<file path="config.mk">
export PLATFORM = asap7
export DESIGN_NAME = gpio_in_debounce_irq
export DESIGN_NICKNAME = d
export VERILOG_FILES = /design/src/rtl/gpio_in_debounce_irq.sv
export SDC_FILE = /design/constraint.sdc
export NUM_CORES = 1
export LEC_CHECK = 0
export ABC_CLOCK_PERIOD_IN_PS = 240
export BUFFER_PORTS_ARGS = -buffer_cell BUFx2_ASAP7_75t_R
export CORE_MARGIN = 3
export CORE_UTILIZATION = 59
export CORNER = BC
export DETAILED_ROUTE_END_ITERATION = 16
export GPL_TIMING_DRIVEN = 0
export PLACE_DENSITY = 0.92
export SETUP_SLACK_MARGIN = 5.0
export SLEW_MARGIN = 10
export SYNTH_ARGS = -nofsm -noshare
export SYNTH_HDL_FRONTEND = slang
export SYNTH_SLANG_ARGS = --single-unit
</file>
<file path="constraint.sdc">
# times in ps, capacitances in fF
create_clock -name clk_i -period 240 [get_ports clk_i]
set_input_delay 24 -clock clk_i [delete_from_list [all_inputs] [get_ports clk_i]]
set_output_delay 24 -clock clk_i [all_outputs]
set_load 1 [all_outputs]
</file>
<file path="src/rtl/gpio_in_debounce_irq.sv">
// rtl/gpio_in_debounce_irq.sv - GPIO input synchroniser, debouncer, sticky edge status and interrupt
//
// Ports:
//   clk_i         sole clock, rising edge
//   rst_ni        synchronous active-low reset
//   gpio_i        raw pin values, asynchronous to clk_i
//   rise_en_i     per-pin rising-edge capture enable
//   fall_en_i     per-pin falling-edge capture enable
//   irq_mask_i    per-pin interrupt mask, 1 = masked
//   status_clr_i  write-1-to-clear pulse for status bits
//   gpio_o        debounced pin state
//   status_o      sticky edge-event status
//   irq_o         registered level interrupt request
module gpio_in_debounce_irq #(
    parameter int WIDTH           = 32,
    parameter int DEBOUNCE_CYCLES = 4,
    parameter int CNT_W           = $clog2(DEBOUNCE_CYCLES) + 1
) (
    input  logic             clk_i,
    input  logic             rst_ni,
    input  logic [WIDTH-1:0] gpio_i,
    input  logic [WIDTH-1:0] rise_en_i,
    input  logic [WIDTH-1:0] fall_en_i,
    input  logic [WIDTH-1:0] irq_mask_i,
    input  logic [WIDTH-1:0] status_clr_i,
    output logic [WIDTH-1:0] gpio_o,
    output logic [WIDTH-1:0] status_o,
    output logic             irq_o
);

    // Terminal count: the DEBOUNCE_CYCLES-th consecutive cycle of disagreement
    // between the synchronised pin and the debounced value is the accept cycle.
    localparam logic [CNT_W-1:0] CNT_MAX = CNT_W'(DEBOUNCE_CYCLES - 1);

    logic [WIDTH-1:0] sync_q1;
    logic [WIDTH-1:0] sync_q2;
    logic [CNT_W-1:0] cnt_q [WIDTH];
    logic [CNT_W-1:0] cnt_d [WIDTH];

    logic [WIDTH-1:0] gpio_q;
    logic [WIDTH-1:0] status_q;
    logic             irq_q;

    logic [WIDTH-1:0] accept;
    logic [WIDTH-1:0] rise;
    logic [WIDTH-1:0] fall;
    logic [WIDTH-1:0] status_d;
    logic             irq_d;

    // Per-pin stability counter. Any cycle where the synchronised value
    // agrees with the debounced value restarts the count, so a glitch
    // shorter than DEBOUNCE_CYCLES leaves no trace.
    always_comb begin
        accept = '0;
        for (int i = 0; i < WIDTH; i++) begin
            cnt_d[i] = '0;
            if (sync_q2[i] != gpio_q[i]) begin
                if (cnt_q[i] == CNT_MAX) begin
                    accept[i] = 1'b1;
                end else begin
                    cnt_d[i] = cnt_q[i] + CNT_W'(1);
                end
            end
        end
    end

    // Edge events coincide with the debounced-value update edge.
    assign rise = accept & sync_q2;
    assign fall = accept & ~sync_q2;

    // New events win over a coincident clear.
    assign status_d = (status_q & ~status_clr_i)
                    | (rise & rise_en_i)
                    | (fall & fall_en_i);

    // Built from the registered status, so irq_o trails status_o by a cycle.
    assign irq_d = |(status_q & ~irq_mask_i);

    always_ff @(posedge clk_i) begin
        if (!rst_ni) begin
            sync_q1  <= '0;
            sync_q2  <= '0;
            gpio_q   <= '0;
            status_q <= '0;
            irq_q    <= 1'b0;
            for (int i = 0; i < WIDTH; i++) begin
                cnt_q[i] <= '0;
            end
        end else begin
            sync_q1  <= gpio_i;
            sync_q2  <= sync_q1;
            gpio_q   <= gpio_q ^ accept;
            status_q <= status_d;
            irq_q    <= irq_d;
            for (int i = 0; i < WIDTH; i++) begin
                cnt_q[i] <= cnt_d[i];
            end
        end
    end

    assign gpio_o   = gpio_q;
    assign status_o = status_q;
    assign irq_o    = irq_q;

endmodule

</file>
* Word level (Yosys, flattened, before mapping)
Memories as Yosys holds them, arrays and structs flattened. Cells that the tools add are included.
Word-level totals: bits in registers 129, memory bits (writable) 96, output and inout bits 65, memories 1, word-level logic and storage cells 309, input port bits 162
Memory list:
- cnt_q | words 32, width 3, read ports 32, clocked after memory_dff 0, wr ports 32, RTL line 37 | logic [CNT_W-1:0] cnt_q [WIDTH];
Cells by class: multiplexer cells 162, bitwise operators 44, add/subtract/negate cells 32, equality and inequality tests 64, reductions and logical operators 1
Operators with widths (count):
- $mux W3 | 96
- $and A32 B32 Y32 | 6
- $add A3 B1 Y3 const B | 32
- $eq A3 B2 Y1 const B | 32
- $not A32 Y32 | 3
- $mux W1 | 66
- $or A32 B32 Y32 | 2
- $ne A1 B1 Y1 | 32
- $or A1 B1 Y1 | 32
- $reduce_or A32 Y1 | 1
- $xor A32 B32 Y32 | 1

* Depth between registers and ports, before layout
Gate-level depths: netlist (run 1).
depth after elaboration 7, depth in mapped cells 4, mapped depth without buffers 4

* Worst setup path before layout (run 1)
Ideal clock, no wire load.
path type reg2reg, from register status_q[2], in the netlist status_o[2], to register irq_q, in the netlist irq_o, data arrival time 127.6 ps, data required time 233.0 ps, setup time 7.0 ps, path slack 105.4 ps, buffers on the path 0, clock period less this slack 134.6 ps, stages on the path, launching flop included 5, path through DFFHQNx1 OAI22x1 OR4x1 OR5x1 OA21x2
On the way: word-level cells in the longest chain between the ends 2
Ends and longest elaborated chain:
- start: declaration | RTL line 41 | logic [WIDTH-1:0] status_q;
- start signal: assignment | RTL line 93 | status_q <= status_d;
- $and A32 B32 Y32 | RTL line 77 | assign irq_d = |(status_q & ~irq_mask_i);
- $reduce_or A32 Y1 | RTL line 77
- end signal: assignment | RTL line 94 | irq_q <= irq_d;
- end: declaration | RTL line 42 | logic irq_q;
Every way passes these cells. A chain may end at the register's enable or synchronous reset.

* Worst setup path in the final report (run 1)
from register gpio_q[18], in the netlist gpio_o[18], to output gpio_o[18]
RTL lines:
- start: declaration | RTL line 40 | logic [WIDTH-1:0] gpio_q;
- start signal: assignment | RTL line 92 | gpio_q <= gpio_q ^ accept;
- end: declaration | RTL line 26 | output logic [WIDTH-1:0] gpio_o,
No word-level cell between the ends.

==> results of run 1 <==
[cell families after synthesis]
group                     Yosys count  synth area share
xor gates and xnor gates           64            0.0777
buffers and inverters             224            0.0801
DFF                               225             0.497
and+or+nand+nor                   369             0.249
AOI/OAI and AO/OA                 113            0.0968
[power by group through the flow]
stage	Clock (uW)	Combinational, uW	Sequential [uW]
after floorplan	0	96.5	1500
after global placement	0	173	1500
after detailed placement	0	175	1500
after CTS	1120	244	1460
after global routing	1170	263	1460
final	1130	256	1460
[metrics by stage]
step | std cells | utilization | instance area, sq um | setup slack, ps | total power (uW)
3_3_place_gp | 1328 | 0.698 | 152 | 89.4 | 1670
2_1_floorplan | 995 | - | 132 | 105 | 1590
5_1_grt | 1637 | 0.816 | 177 | 57.2 | 2890
3_5_place_dp | 1328 | 0.698 | 152 | 89.2 | 1670
6_report | 1637 | 0.816 | 177 | 62.3 | 2840
4_1_cts | 1626 | 0.812 | 176 | 64.2 | 2820
[routing by layer]
| layer | vias up | global-route usage | wire [um] |
|---|---|---|---|
| M2 | 5583 | 0.168 | 1090 |
| M4 | 251 | 0.0420 | 467 |
| M7 | - | 0 | 0 |
| M1 | 4202 | - | - |
| M6 | 0 | 0 | 0 |
| M3 | 767 | 0.230 | 2030 |
| M5 | 2 | 0.0613 | 409 |
[synthesized netlist by cell type (all sizes together)]
library cell | number | share of area
AND2 | 64 | 0.042
AND3 | 103 | 0.068
AND4 | 32 | 0.025
AO21 | 13 | 0.0086
AOI21 | 19 | 0.017
BUF | 25 | 0.014
DFFHQN | 225 | 0.50
INV | 199 | 0.066
NAND2 | 19 | 0.013
NOR2 | 45 | 0.030
OA21 | 33 | 0.025
OA211 | 32 | 0.028
OAI22 | 16 | 0.018
OR2 | 51 | 0.034
OR3 | 50 | 0.033
OR4 | 3 | 0.0023
OR5 | 2 | 0.0018
XOR2 | 64 | 0.078
[area by class of cell]
type / count / area (sq um)
Fill cell: 754 / 40.0
Tap cell: 108 / 3.15
Timing Repair Buffer: 492 / 35.9
Clock inverter: 1 / 0.0729
Buffer: 25 / 1.88
Sequential cell: 225 / 65.6
Multi-Input combinational cell: 546 / 55.9
Inverter: 199 / 8.70
Clock buffer: 41 / 6.09
[state kept, by name, indices dropped and copies added, names as in the netlist]
| signal | count |
|---|---|
| cnt_q | 96 |
| gpio_o | 32 |
| status_o | 32 |
| sync_q1 | 32 |
| sync_q2 | 32 |
| irq_o | 1 |
[critical path, cell delays in order, from the launching register on]
cell and delay [ps]:
DFFHQNx1_ASAP7_75t_R 48, INVx1_ASAP7_75t_R 16, BUFx2_ASAP7_75t_R 17
[worst max-delay path by stage]
stage | slack, ps | start | endpoint
finish | 62 | gpio_o[18] | gpio_o[18]
CTS | 64 | gpio_o[14] | gpio_o[14]
global route | 57 | gpio_o[14] | gpio_o[14]
floorplan | 105 | status_o[2] | irq_o
global placement | 89 | status_o[2] | irq_o
detailed placement | 89 | status_o[2] | irq_o
[repair_timing]
item,4_1_cts,5_1_grt
hold buffers,256,11
resized for setup,0,0
hold endpoints to repair,120,8
==> insert_results.sql, run 1 <==
INSERT INTO impl_metrics (metric_group, metric, value, unit) VALUES
('cells_and_area', 'antennaDiodeCount', '0', ''),
('yosys', 'synth_seq_cells', '225', ''),
('clock_network', 'clock_sink_count', '225', ''),
('global_routing', 'grt_max_degree', '13', ''),
('power', 'vdd.ir_drop.worst', '6.20', 'mV'),
('sta', 'clock.fmax', '5.63', 'GHz'),
('placement', 'port_buffers', '225', ''),
('sta', 'max_slew_margin', '0.875', ''),
('cells_and_area', 'most-common-layout-cells', 'BUFx2_ASAP7_75t_R, DFFHQNx1_ASAP7_75t_R, INVx1_ASAP7_75t_R', ''),
('critical_path', 'worst-endpoint-required', '216', 'ps'),
('yosys', 'sequential_cell_area_fraction_in_the_yosys_report', '0.497', ''),
('sta', 'finClkSkew', '5.70', 'ps'),
('critical_path', 'worst-endpoint-arrival', '154', 'ps'),
('min_path', 'min_from', 'fall_en_i[21]', ''),
('sta', 'hold_violations', '0', ''),
('sta', 'layout_min_cycle_time', '178', 'ps'),
('critical_path', 'critPathKind', 'reg2out', ''),
('detailed_routing', 'route.detailed.wl_per_inst', '2.44', 'um'),
('placement', 'gp_congestion', '0.547', ''),
('power', 'share_clk_of_total_power', '0.398', ''),
('clock_network', 'clock_tree.htree_level_count', '1', ''),
('sta', 'final_setup_violation_count', '0', ''),
('sta', 'grt_setup_unrepaired', 'false', ''),
('yosys', 'synth.distinct_cells', '20', ''),
('floorplanning', 'dieWidth', '21.0', 'um'),
('critical_path', 'critPathLaunchType', 'flop', ''),
('global_routing', 'vias_in_the_first_global_route', '10700', ''),
('detailed_routing', 'detail_route.drc_violations', '0', ''),
('global_routing', 'grt_use_total', '0.103', ''),
('detailed_routing', 'detail_route.wirelength', '4000', 'um'),
('power', 'combinationalPowerShare', '0.090', ''),
('critical_path', 'setup.reg_to_reg.worst_slack', '86', 'ps'),
('power', 'internal_power', '2230', 'uW'),
('floorplanning', 'placementRows', '54', ''),
('min_path', 'worstHoldPathType', 'in2reg', ''),
('clock_network', 'cts_tree', 'done', ''),
('placement', 'detail_placement_hpwl', '2570', 'um'),
('sta', 'final-max-slew-violation-count', '0', ''),
('cells_and_area', 'layout-drive-gt1-share', '0.525', ''),
('detailed_routing', 'antenna_nets_post_route', '0', ''),
('detailed_routing', 'detail_route.first_pass.iterations', '4', ''),
('power', 'switching_power', '616', 'uW'),
('critical_path', 'crit-reg2reg-capture', 'irq_o', ''),
('floorplanning', 'die_y_extent', '21.0', 'um'),
('yosys', 'syn-mean-instance-area', '0.133', 'sq um'),
('detailed_routing', 'via_total_after_detailed_routing', '10800', ''),
('power', 'reg_power_frac', '0.512', ''),
('min_path', 'worst_hold_path.num_cells', '6', ''),
('sta', 'worst-slew-pin-transition', '40.0', 'ps'),
('power', 'power-per-cell-area', '16000', 'nW/um^2'),
('yosys', 'synth_area', '132', 'sq um'),
('min_path', 'whs_endpoint', 'status_o[21]', ''),
('critical_path', 'timing.critical_path.fanout_max', '4', ''),
('yosys', 'synth_nets', '1157', ''),
('critical_path', 'timing.rr.start', 'status_o[12]', ''),
('clock_network', 'postCtsSetupBuffers', '0', ''),
('cells_and_area', 'layout_overhead_on_the_synthesized_area', '34.2', '%'),
('cells_and_area', 'mostFrequentLayoutCell', 'BUFx2_ASAP7_75t_R', ''),
('clock_network', 'cts.reportedPaths.clkPinSlew', '14', 'ps'),
('clock_network', 'number_of_buffers_added_by_the_clock_tree_synthesis_step', '25', ''),
('floorplanning', 'design.die.area', '439', 'sq um'),
('detailed_routing', 'first_iter_violations', '199', ''),
('run', 'max_cap_violations', '0', ''),
('clock_network', 'max-clock-path-buffers', '3', ''),
('power', 'power_leakage', '0.114', 'uW'),
('power', 'switching_power_as_a_share_of_total_power', '0.217', ''),
('global_routing', 'global_route.overflow_total', '0', ''),
('yosys', 'synthCells', '995', ''),
('clock_network', 'clock-root-buffer', 'BUFx4_ASAP7_75t_R', ''),
('floorplanning', 'core_area', '217', 'sq um'),
('yosys', 'yosysWarnings', '1', ''),
('cells_and_area', 'final_nets', '1676', ''),
('critical_path', 'reg2reg_depth', '4', ''),
('sta', 'tns', '0', 'ps'),
('floorplanning', 'floorplan.io_pins', '227', ''),
('detailed_routing', 'vias_per_cell', '6.60', ''),
('critical_path', 'cp-end-kind', 'output pin', ''),
('run_status', 'outcome', 'finished, final reports clean', ''),
('floorplanning', 'initial_utilization', '0.608', ''),
('sta', 'hold-worst-slack', '2.87', 'ps'),
('sta', 'final.period_utilization', '0.740', ''),
('clock_network', 'worst_skew_pair.late_latency', '73', 'ps'),
('global_routing', 'grt_first_pass_wirelength', '5700', 'um');
Note: power is estimated with default switching activity, not from simulation.
==> inputs of run 2 (changes only) <==
--- a/config.mk
+++ b/config.mk
@@ -5,14 +5,14 @@
 export SDC_FILE = /design/constraint.sdc
 export NUM_CORES = 1
 export LEC_CHECK = 0
-export ABC_CLOCK_PERIOD_IN_PS = 240
+export ABC_CLOCK_PERIOD_IN_PS = 150
 export BUFFER_PORTS_ARGS = -buffer_cell BUFx2_ASAP7_75t_R
 export CORE_MARGIN = 3
-export CORE_UTILIZATION = 59
+export CORE_UTILIZATION = 50
 export CORNER = BC
 export DETAILED_ROUTE_END_ITERATION = 16
 export GPL_TIMING_DRIVEN = 0
-export PLACE_DENSITY = 0.92
+export PLACE_DENSITY = 0.84
 export SETUP_SLACK_MARGIN = 5.0
 export SLEW_MARGIN = 10
 export SYNTH_ARGS = -nofsm -noshare
==> constraint.sdc (replaced) <==
# times in ps, capacitances in fF
create_clock -name clk_i -period 150 [get_ports clk_i]
set_input_delay 15 -clock clk_i [delete_from_list [all_inputs] [get_ports clk_i]]
set_output_delay 15 -clock clk_i [all_outputs]
set_load 1 [all_outputs]
==> run 2 against run 1 <==
  * The run now ends with setup timing unresolved
  * Clock skew up 0.58 ps
  * Power rose by 56%
  * Sequential share of layout area fell by 2.8 points
  * Critical path depth is the same
  * Register-to-register slack worse by 90 ps
  * Worst hold slack got worse by 2.8 ps
  * Die area rose by 13%
  * Combinational power grew 73%
  * Clock power rose by 46%
  * Sequential cell count stayed put
  * Clock-buffer cell count shrank 4
  * Critical endpoint unchanged
  * Largest power group unchanged
==> insert_results.sql, run 2 (synthesis results as in run 1) <==
INSERT INTO impl_metrics (metric_group, metric, value, unit) VALUES
('sta', 'layout_setup_ws', '-7.71', 'ps'),
('clock_network', 'max-clock-path-buffers', '3', ''),
('global_routing', 'm4_track_demand_over_resource', '0.0365', ''),
('detailed_routing', 'route.detailed.wl_per_inst', '2.41', 'um'),
('cells_and_area', 'final_cells', '1812', ''),
('global_routing', 'grt_first_pass_wirelength', '5980', 'um'),
('floorplanning', 'design.die.area', '495', 'sq um'),
('run_status', 'failed_checks', 'setup timing', ''),
('global_routing', 'global_route.overflow_total', '0', ''),
('cells_and_area', 'largest_register_ff_count', '96', ''),
('cells_and_area', 'mostFrequentLayoutCell', 'BUFx2_ASAP7_75t_R', ''),
('global_routing', 'grt_use_total', '0.0943', ''),
('cells_and_area', 'most-common-layout-cells', 'BUFx2_ASAP7_75t_R, DFFHQNx1_ASAP7_75t_R, INVx1_ASAP7_75t_R', ''),
('cells_and_area', 'final_nets', '1846', ''),
('global_routing', 'busiest_layer', 'M3', ''),
('detailed_routing', 'm4WireLength', '467', 'um'),
('detailed_routing', 'antenna_nets_post_route', '0', ''),
('placement', 'placedInstanceArea', '152', 'sq um'),
('power', 'vdd.ir_drop.worst', '14.8', 'mV'),
('global_routing', 'use_m3', '0.199', ''),
('critical_path', 'crit-reg2reg-capture', 'irq_o', ''),
('sta', 'final.period_utilization', '1.05', ''),
('critical_path', 'worst-endpoint-required', '135', 'ps'),
('clock_network', 'cts.reportedPaths.clkPinSlew', '13', 'ps'),
('placement', 'dp_worst_setup_slack', '-0.570', 'ps'),
('global_routing', 'vias_in_the_first_global_route', '11100', ''),
('floorplanning', 'placementRows', '59', ''),
('cells_and_area', 'register_area', '65.7', 'sq um'),
('placement', 'placed_cells', '1338', ''),
('detailed_routing', 'vias_per_cell', '6.46', ''),
('detailed_routing', 'detail_route.first_pass.iterations', '4', ''),
('cells_and_area', 'postLayoutCoreUtil', '0.745', ''),
('clock_network', 'clock_tree.htree_level_count', '1', ''),
('floorplanning', 'die_y_extent', '22.3', 'um'),
('power', 'power-per-cell-area', '23000', 'nW/um^2'),
('sta', 'finClkSkew', '6.27', 'ps'),
('placement', 'port_buffers', '225', ''),
('detailed_routing', 'first_iter_violations', '164', ''),
('sta', 'layout_min_cycle_time', '158', 'ps'),
('global_routing', 'm2_usage', '0.166', ''),
('clock_network', 'clock-root-buffer', 'BUFx4_ASAP7_75t_R', ''),
('sta', 'grt_setup_unrepaired', 'true', ''),
('sta', 'final-max-slew-violation-count', '0', ''),
('critical_path', 'worst-endpoint-arrival', '143', 'ps'),
('floorplanning', 'core_area', '258', 'sq um'),
('sta', 'clock.fmax', '6.34', 'GHz'),
('min_path', 'min_from', 'irq_mask_i[21]', ''),
('clock_network', 'worst_skew_pair.late_latency', '72', 'ps'),
('cells_and_area', 'antennaDiodeCount', '0', ''),
('critical_path', 'critPathKind', 'reg2out', ''),
('detailed_routing', 'via_total_after_detailed_routing', '11700', ''),
('cells_and_area', 'multi_input_logic_area', '55.9', 'sq um'),
('critical_path', 'reg2reg_depth', '5', ''),
('sta', 'max_slew_margin', '0.872', ''),
('min_path', 'whs_endpoint', 'irq_o', ''),
('sta', 'hold_violations', '0', ''),
('power', 'power_leakage', '0.136', 'uW'),
('run', 'max_cap_violations', '0', ''),
('clock_network', 'clock_sink_count', '225', ''),
('placement', 'detail_placement_hpwl', '2570', 'um'),
('detailed_routing', 'routedLengthm2', '1340', 'um'),
('placement', 'gp_congestion', '0.527', ''),
('cells_and_area', 'layout_overhead_on_the_synthesized_area', '45.6', '%'),
('cells_and_area', 'fin_area', '192', 'sq um'),
('detailed_routing', 'detail_route.drc_violations', '0', ''),
('sta', 'final_setup_violation_count', '47', ''),
('critical_path', 'cp-end-kind', 'output pin', ''),
('cells_and_area', 'layout-drive-gt1-share', '0.580', ''),
('sta', 'hold-worst-slack', '0.104', 'ps'),
('cells_and_area', 'max_flop_register', 'cnt_q', ''),
('clock_network', 'number_of_buffers_added_by_the_clock_tree_synthesis_step', '25', ''),
('clock_network', 'cts_tree', 'done', ''),
('critical_path', 'critPathLaunchType', 'flop', ''),
('detailed_routing', 'routed-wl-m3', '2170', 'um'),
('min_path', 'worst_hold_path.num_cells', '4', ''),
('floorplanning', 'floorplan.io_pins', '227', ''),
('floorplanning', 'dieWidth', '22.3', 'um'),
('global_routing', 'grt_max_degree', '12', ''),
('floorplanning', 'initial_utilization', '0.512', ''),
('critical_path', 'timing.rr.start', 'status_o[25]', ''),
('sta', 'worst-slew-pin-transition', '41.0', 'ps'),
('run_status', 'outcome', 'complete, but fails checks', ''),
('cells_and_area', 'num-fill-cells', '993', ''),
('critical_path', 'setup.reg_to_reg.worst_slack', '-5', 'ps'),
('critical_path', 'timing.critical_path.fanout_max', '2', ''),
('detailed_routing', 'detail_route.wirelength', '4370', 'um'),
('min_path', 'worstHoldPathType', 'in2reg', '');
-- run 2: changes by cell type in the layout (fill, tap and decap cells not counted), moves of 5 or more --
cell                  previous run  this run
INVx1_ASAP7_75t_R              199       189
DFFHQNx1_ASAP7_75t_R           225       220
INVx2_ASAP7_75t_R                0        10
DFFHQNx2_ASAP7_75t_R             0         5
BUFx3_ASAP7_75t_R                1       177
BUFx2_ASAP7_75t_R              524       512
BUFx6f_ASAP7_75t_R               0         5
-- run 2: per-stage QoR --
step / power [uW] / TNS (ps)
floorplan: 2550 / 0
CTS: 4370 / -176
finish: 4420 / -129
global route: 4500 / -508
detailed placement: 2680 / -0.570
global placement: 2670 / -1.01
-- run 2: layer usage --
layer / share of wire / vias up
M1: - / 4537
M6: 0 / 8
M5: 0.091 / 8
M2: 0.31 / 6088
M4: 0.11 / 227
M3: 0.50 / 840
M7: 0 / -
-- run 2: cell type report --
class,instances,share of cell area
flip-flops and latches,225,0.342
inverters,199,0.0460
multi-input cells,546,0.291
plain buffers,25,0.00978
clock buffers,37,0.0277
well taps,118,0.0179
repair buffers,662,0.266
-- run 2: critical path: stages, from the launching register on --
cell                  delay, ps
DFFHQNx1_ASAP7_75t_R         42
INVx1_ASAP7_75t_R            13
BUFx3_ASAP7_75t_R            15
-- run 2: timing repair --
| item | 4_1_cts | 5_1_grt |
|---|---|---|
| setup endpoints to repair | 66 | 69 |
| pin swaps | 3 | 18 |
| gates resized for setup | 72 | 23 |
| setup buffers | 78 | 32 |
| hold buffers | 291 | 39 |
| endpoints found under the hold margin | 136 | 16 |
-- run 2: how the worst max path moves through the flow --
| stage | slack [ps] | cells past startpoint | end | startpoint |
|---|---|---|---|---|
| 2_1_floorplan | 15 | 4 | irq_o | status_o[2] |
| 3_3_place_gp | -1 | 4 | irq_o | status_o[2] |
| 3_5_place_dp | -0.6 | 4 | irq_o | status_o[2] |
| 4_1_cts | -10 | 2 | status_o[7] | status_o[7] |
| 5_1_grt | -13 | 2 | status_o[2] | status_o[2] |
| 6_report | -8 | 2 | gpio_o[18] | gpio_o[18] |
-- run 2: power by group --
| group | internal, uW | switching (uW) |
|---|---|---|
| Sequential | 2300 | 29.5 |
| Clock | 870 | 778 |
| Combinational | 270 | 173 |
==> inputs of run 3 (changes only) <==
--- a/config.mk
+++ b/config.mk
@@ -7,12 +7,12 @@
 export LEC_CHECK = 0
 export ABC_CLOCK_PERIOD_IN_PS = 150
 export BUFFER_PORTS_ARGS = -buffer_cell BUFx2_ASAP7_75t_R
-export CORE_MARGIN = 3
-export CORE_UTILIZATION = 50
+export CORE_MARGIN = 1
+export CORE_UTILIZATION = 45
 export CORNER = BC
 export DETAILED_ROUTE_END_ITERATION = 16
 export GPL_TIMING_DRIVEN = 0
-export PLACE_DENSITY = 0.84
+export PLACE_DENSITY = 0.78
 export SETUP_SLACK_MARGIN = 5.0
 export SLEW_MARGIN = 10
 export SYNTH_ARGS = -nofsm -noshare
==> run 3 against run 2 <==
  * The run still ends with setup timing unresolved
  * Non-clock buffer count grew 31
  * Clock-buffer cell count grew 3
  * Critical path depth is the same
  * Clock skew grew 0.18 ps
  * Wire length shrank 13%
  * Critical endpoint is now gpio_o[10]
==> insert_results.sql, run 3 (synthesis results as in run 1) <==
INSERT INTO impl_metrics (metric_group, metric, value, unit) VALUES
('sta', 'final.period_utilization', '1.05', ''),
('sta', 'clock.fmax', '6.37', 'GHz'),
('global_routing', 'global_route.overflow_total', '0', ''),
('global_routing', 'grt_use_total', '0.115', ''),
('clock_network', 'max-clock-path-buffers', '3', ''),
('sta', 'layout_setup_ws', '-6.87', 'ps'),
('sta', 'final_setup_violation_count', '46', ''),
('placement', 'gp_congestion', '0.560', ''),
('sta', 'layout_min_cycle_time', '157', 'ps'),
('power', 'power_leakage', '0.138', 'uW'),
('cells_and_area', 'final_nets', '1878', ''),
('floorplanning', 'design.die.area', '366', 'sq um'),
('critical_path', 'worst-endpoint-arrival', '142', 'ps'),
('floorplanning', 'floorplan.io_pins', '227', ''),
('sta', 'max_slew_margin', '0.874', ''),
('cells_and_area', 'largest_register_ff_count', '96', ''),
('floorplanning', 'initial_utilization', '0.455', ''),
('global_routing', 'vias_in_the_first_global_route', '11100', ''),
('run', 'max_cap_violations', '0', ''),
('placement', 'placed_cells', '1346', ''),
('detailed_routing', 'vias_per_cell', '6.28', ''),
('detailed_routing', 'detail_route.first_pass.iterations', '4', ''),
('floorplanning', 'core_area', '290', 'sq um'),
('cells_and_area', 'max_flop_register', 'cnt_q', ''),
('sta', 'tns', '-116', 'ps'),
('cells_and_area', 'layout-drive-gt1-share', '0.586', ''),
('sta', 'final-max-slew-violation-count', '0', ''),
('critical_path', 'timing.critical_path.fanout_max', '3', ''),
('clock_network', 'cts.reportedPaths.clkPinSlew', '12', 'ps'),
('sta', 'finClkSkew', '6.45', 'ps'),
('global_routing', 'grt_max_degree', '13', ''),
('critical_path', 'critPathLaunchType', 'flop', ''),
('sta', 'grt_setup_unrepaired', 'true', ''),
('critical_path', 'worst-endpoint-required', '135', 'ps'),
('cells_and_area', 'layout_overhead_on_the_synthesized_area', '48.3', '%'),
('clock_network', 'cts_tree', 'done', ''),
('critical_path', 'cp-end-kind', 'output pin', ''),
('floorplanning', 'placementRows', '63', ''),
('run_status', 'failed_checks', 'setup timing', ''),
('placement', 'port_buffers', '225', ''),
('critical_path', 'critPathKind', 'reg2out', ''),
('cells_and_area', 'mostFrequentLayoutCell', 'BUFx2_ASAP7_75t_R', ''),
('run_status', 'outcome', 'complete, but fails checks', ''),
('power', 'power-per-cell-area', '23200', 'nW/um^2'),
('global_routing', 'grt_first_pass_wirelength', '5330', 'um'),
('cells_and_area', 'most-common-layout-cells', 'BUFx2_ASAP7_75t_R, DFFHQNx1_ASAP7_75t_R, INVx1_ASAP7_75t_R', ''),
('clock_network', 'number_of_buffers_added_by_the_clock_tree_synthesis_step', '26', ''),
('cells_and_area', 'antennaDiodeCount', '0', ''),
('detailed_routing', 'via_total_after_detailed_routing', '11600', ''),
('power', 'vdd.ir_drop.worst', '10.2', 'mV'),
('detailed_routing', 'detail_route.drc_violations', '0', ''),
('floorplanning', 'dieWidth', '19.1', 'um'),
('detailed_routing', 'antenna_nets_post_route', '0', ''),
('clock_network', 'worst_skew_pair.late_latency', '73', 'ps'),
('floorplanning', 'die_y_extent', '19.1', 'um'),
('detailed_routing', 'route.detailed.wl_per_inst', '2.05', 'um'),
('placement', 'detail_placement_hpwl', '2130', 'um'),
('detailed_routing', 'detail_route.wirelength', '3810', 'um'),
('cells_and_area', 'final_cells', '1855', ''),
('clock_network', 'clock_sink_count', '225', ''),
('sta', 'hold_violations', '0', ''),
('clock_network', 'clock_tree.htree_level_count', '1', ''),
('detailed_routing', 'first_iter_violations', '159', ''),
('sta', 'worst-slew-pin-transition', '40.3', 'ps'),
('sta', 'hold-worst-slack', '3.77', 'ps'),
('clock_network', 'clock-root-buffer', 'BUFx4_ASAP7_75t_R', ''),
('min_path', 'worstHoldPathType', 'in2reg', '');
run 3: cell type report:
type                            count  area, sq um
Multi-Input combinational cell    546         55.9
Tap cell                          126         3.67
Inverter                          199         8.79
Clock inverter                      1        0.321
Timing Repair Buffer              693         53.8
Clock buffer                       40         5.83
Fill cell                        1129         94.4
Buffer                             25         1.88
Sequential cell                   225         65.7
run 3: per-stage QoR:
stage                     area, sq um   util  total power [uW]  setup WS [ps]
after global placement            152  0.524              2680          -2.30
after CTS                         188  0.648              4500          -9.63
after global routing              196  0.675              4630          -13.4
after floorplan                   132      -              2550           15.5
after detailed placement          152  0.524              2680          -1.71
final                             196  0.675              4540          -6.87
run 3: layer usage:
metal | wire, um | vias to the layer above | track usage
M5 | 264 | 2 | 0.0466
M4 | 316 | 254 | 0.0258
M2 | 1210 | 6029 | 0.214
M3 | 2010 | 754 | 0.267
M7 | 4 | - | 0
M6 | 0 | 2 | 0
M1 | - | 4604 | -
run 3: worst max-delay path, stage by stage (launching register included):
cell,delay (ps)
DFFHQNx1_ASAP7_75t_R,39
INVx1_ASAP7_75t_R,14
BUFx3_ASAP7_75t_R,16
run 3: worst paths after layout:
path / startpoint / to / slack [ps] / depth (start not counted)
worst max register to register: status_o[7] / irq_o / -5 / 5
worst max-delay path: gpio_o[10] / gpio_o[10] / -7 / 2
worst min-delay path: fall_en_i[2] / status_o[2] / 4 / 5
worst min register to register: sync_q1[25] / sync_q2[25] / 40 / 2
run 3: what timing repair did:
item	CTS	global route
pin swaps	1	20
hold buffers	295	58
setup buffers	81	37
gates resized for setup	70	22
endpoints found under the hold margin	135	29
setup endpoints to repair	66	69
run 3: power by group:
part,leakage [uW],total (uW),internal (uW),switching [uW]
clock,0.00494,1760,959,799
combinational,0.0962,455,280,176
sequential,0.0371,2330,2300,29.0
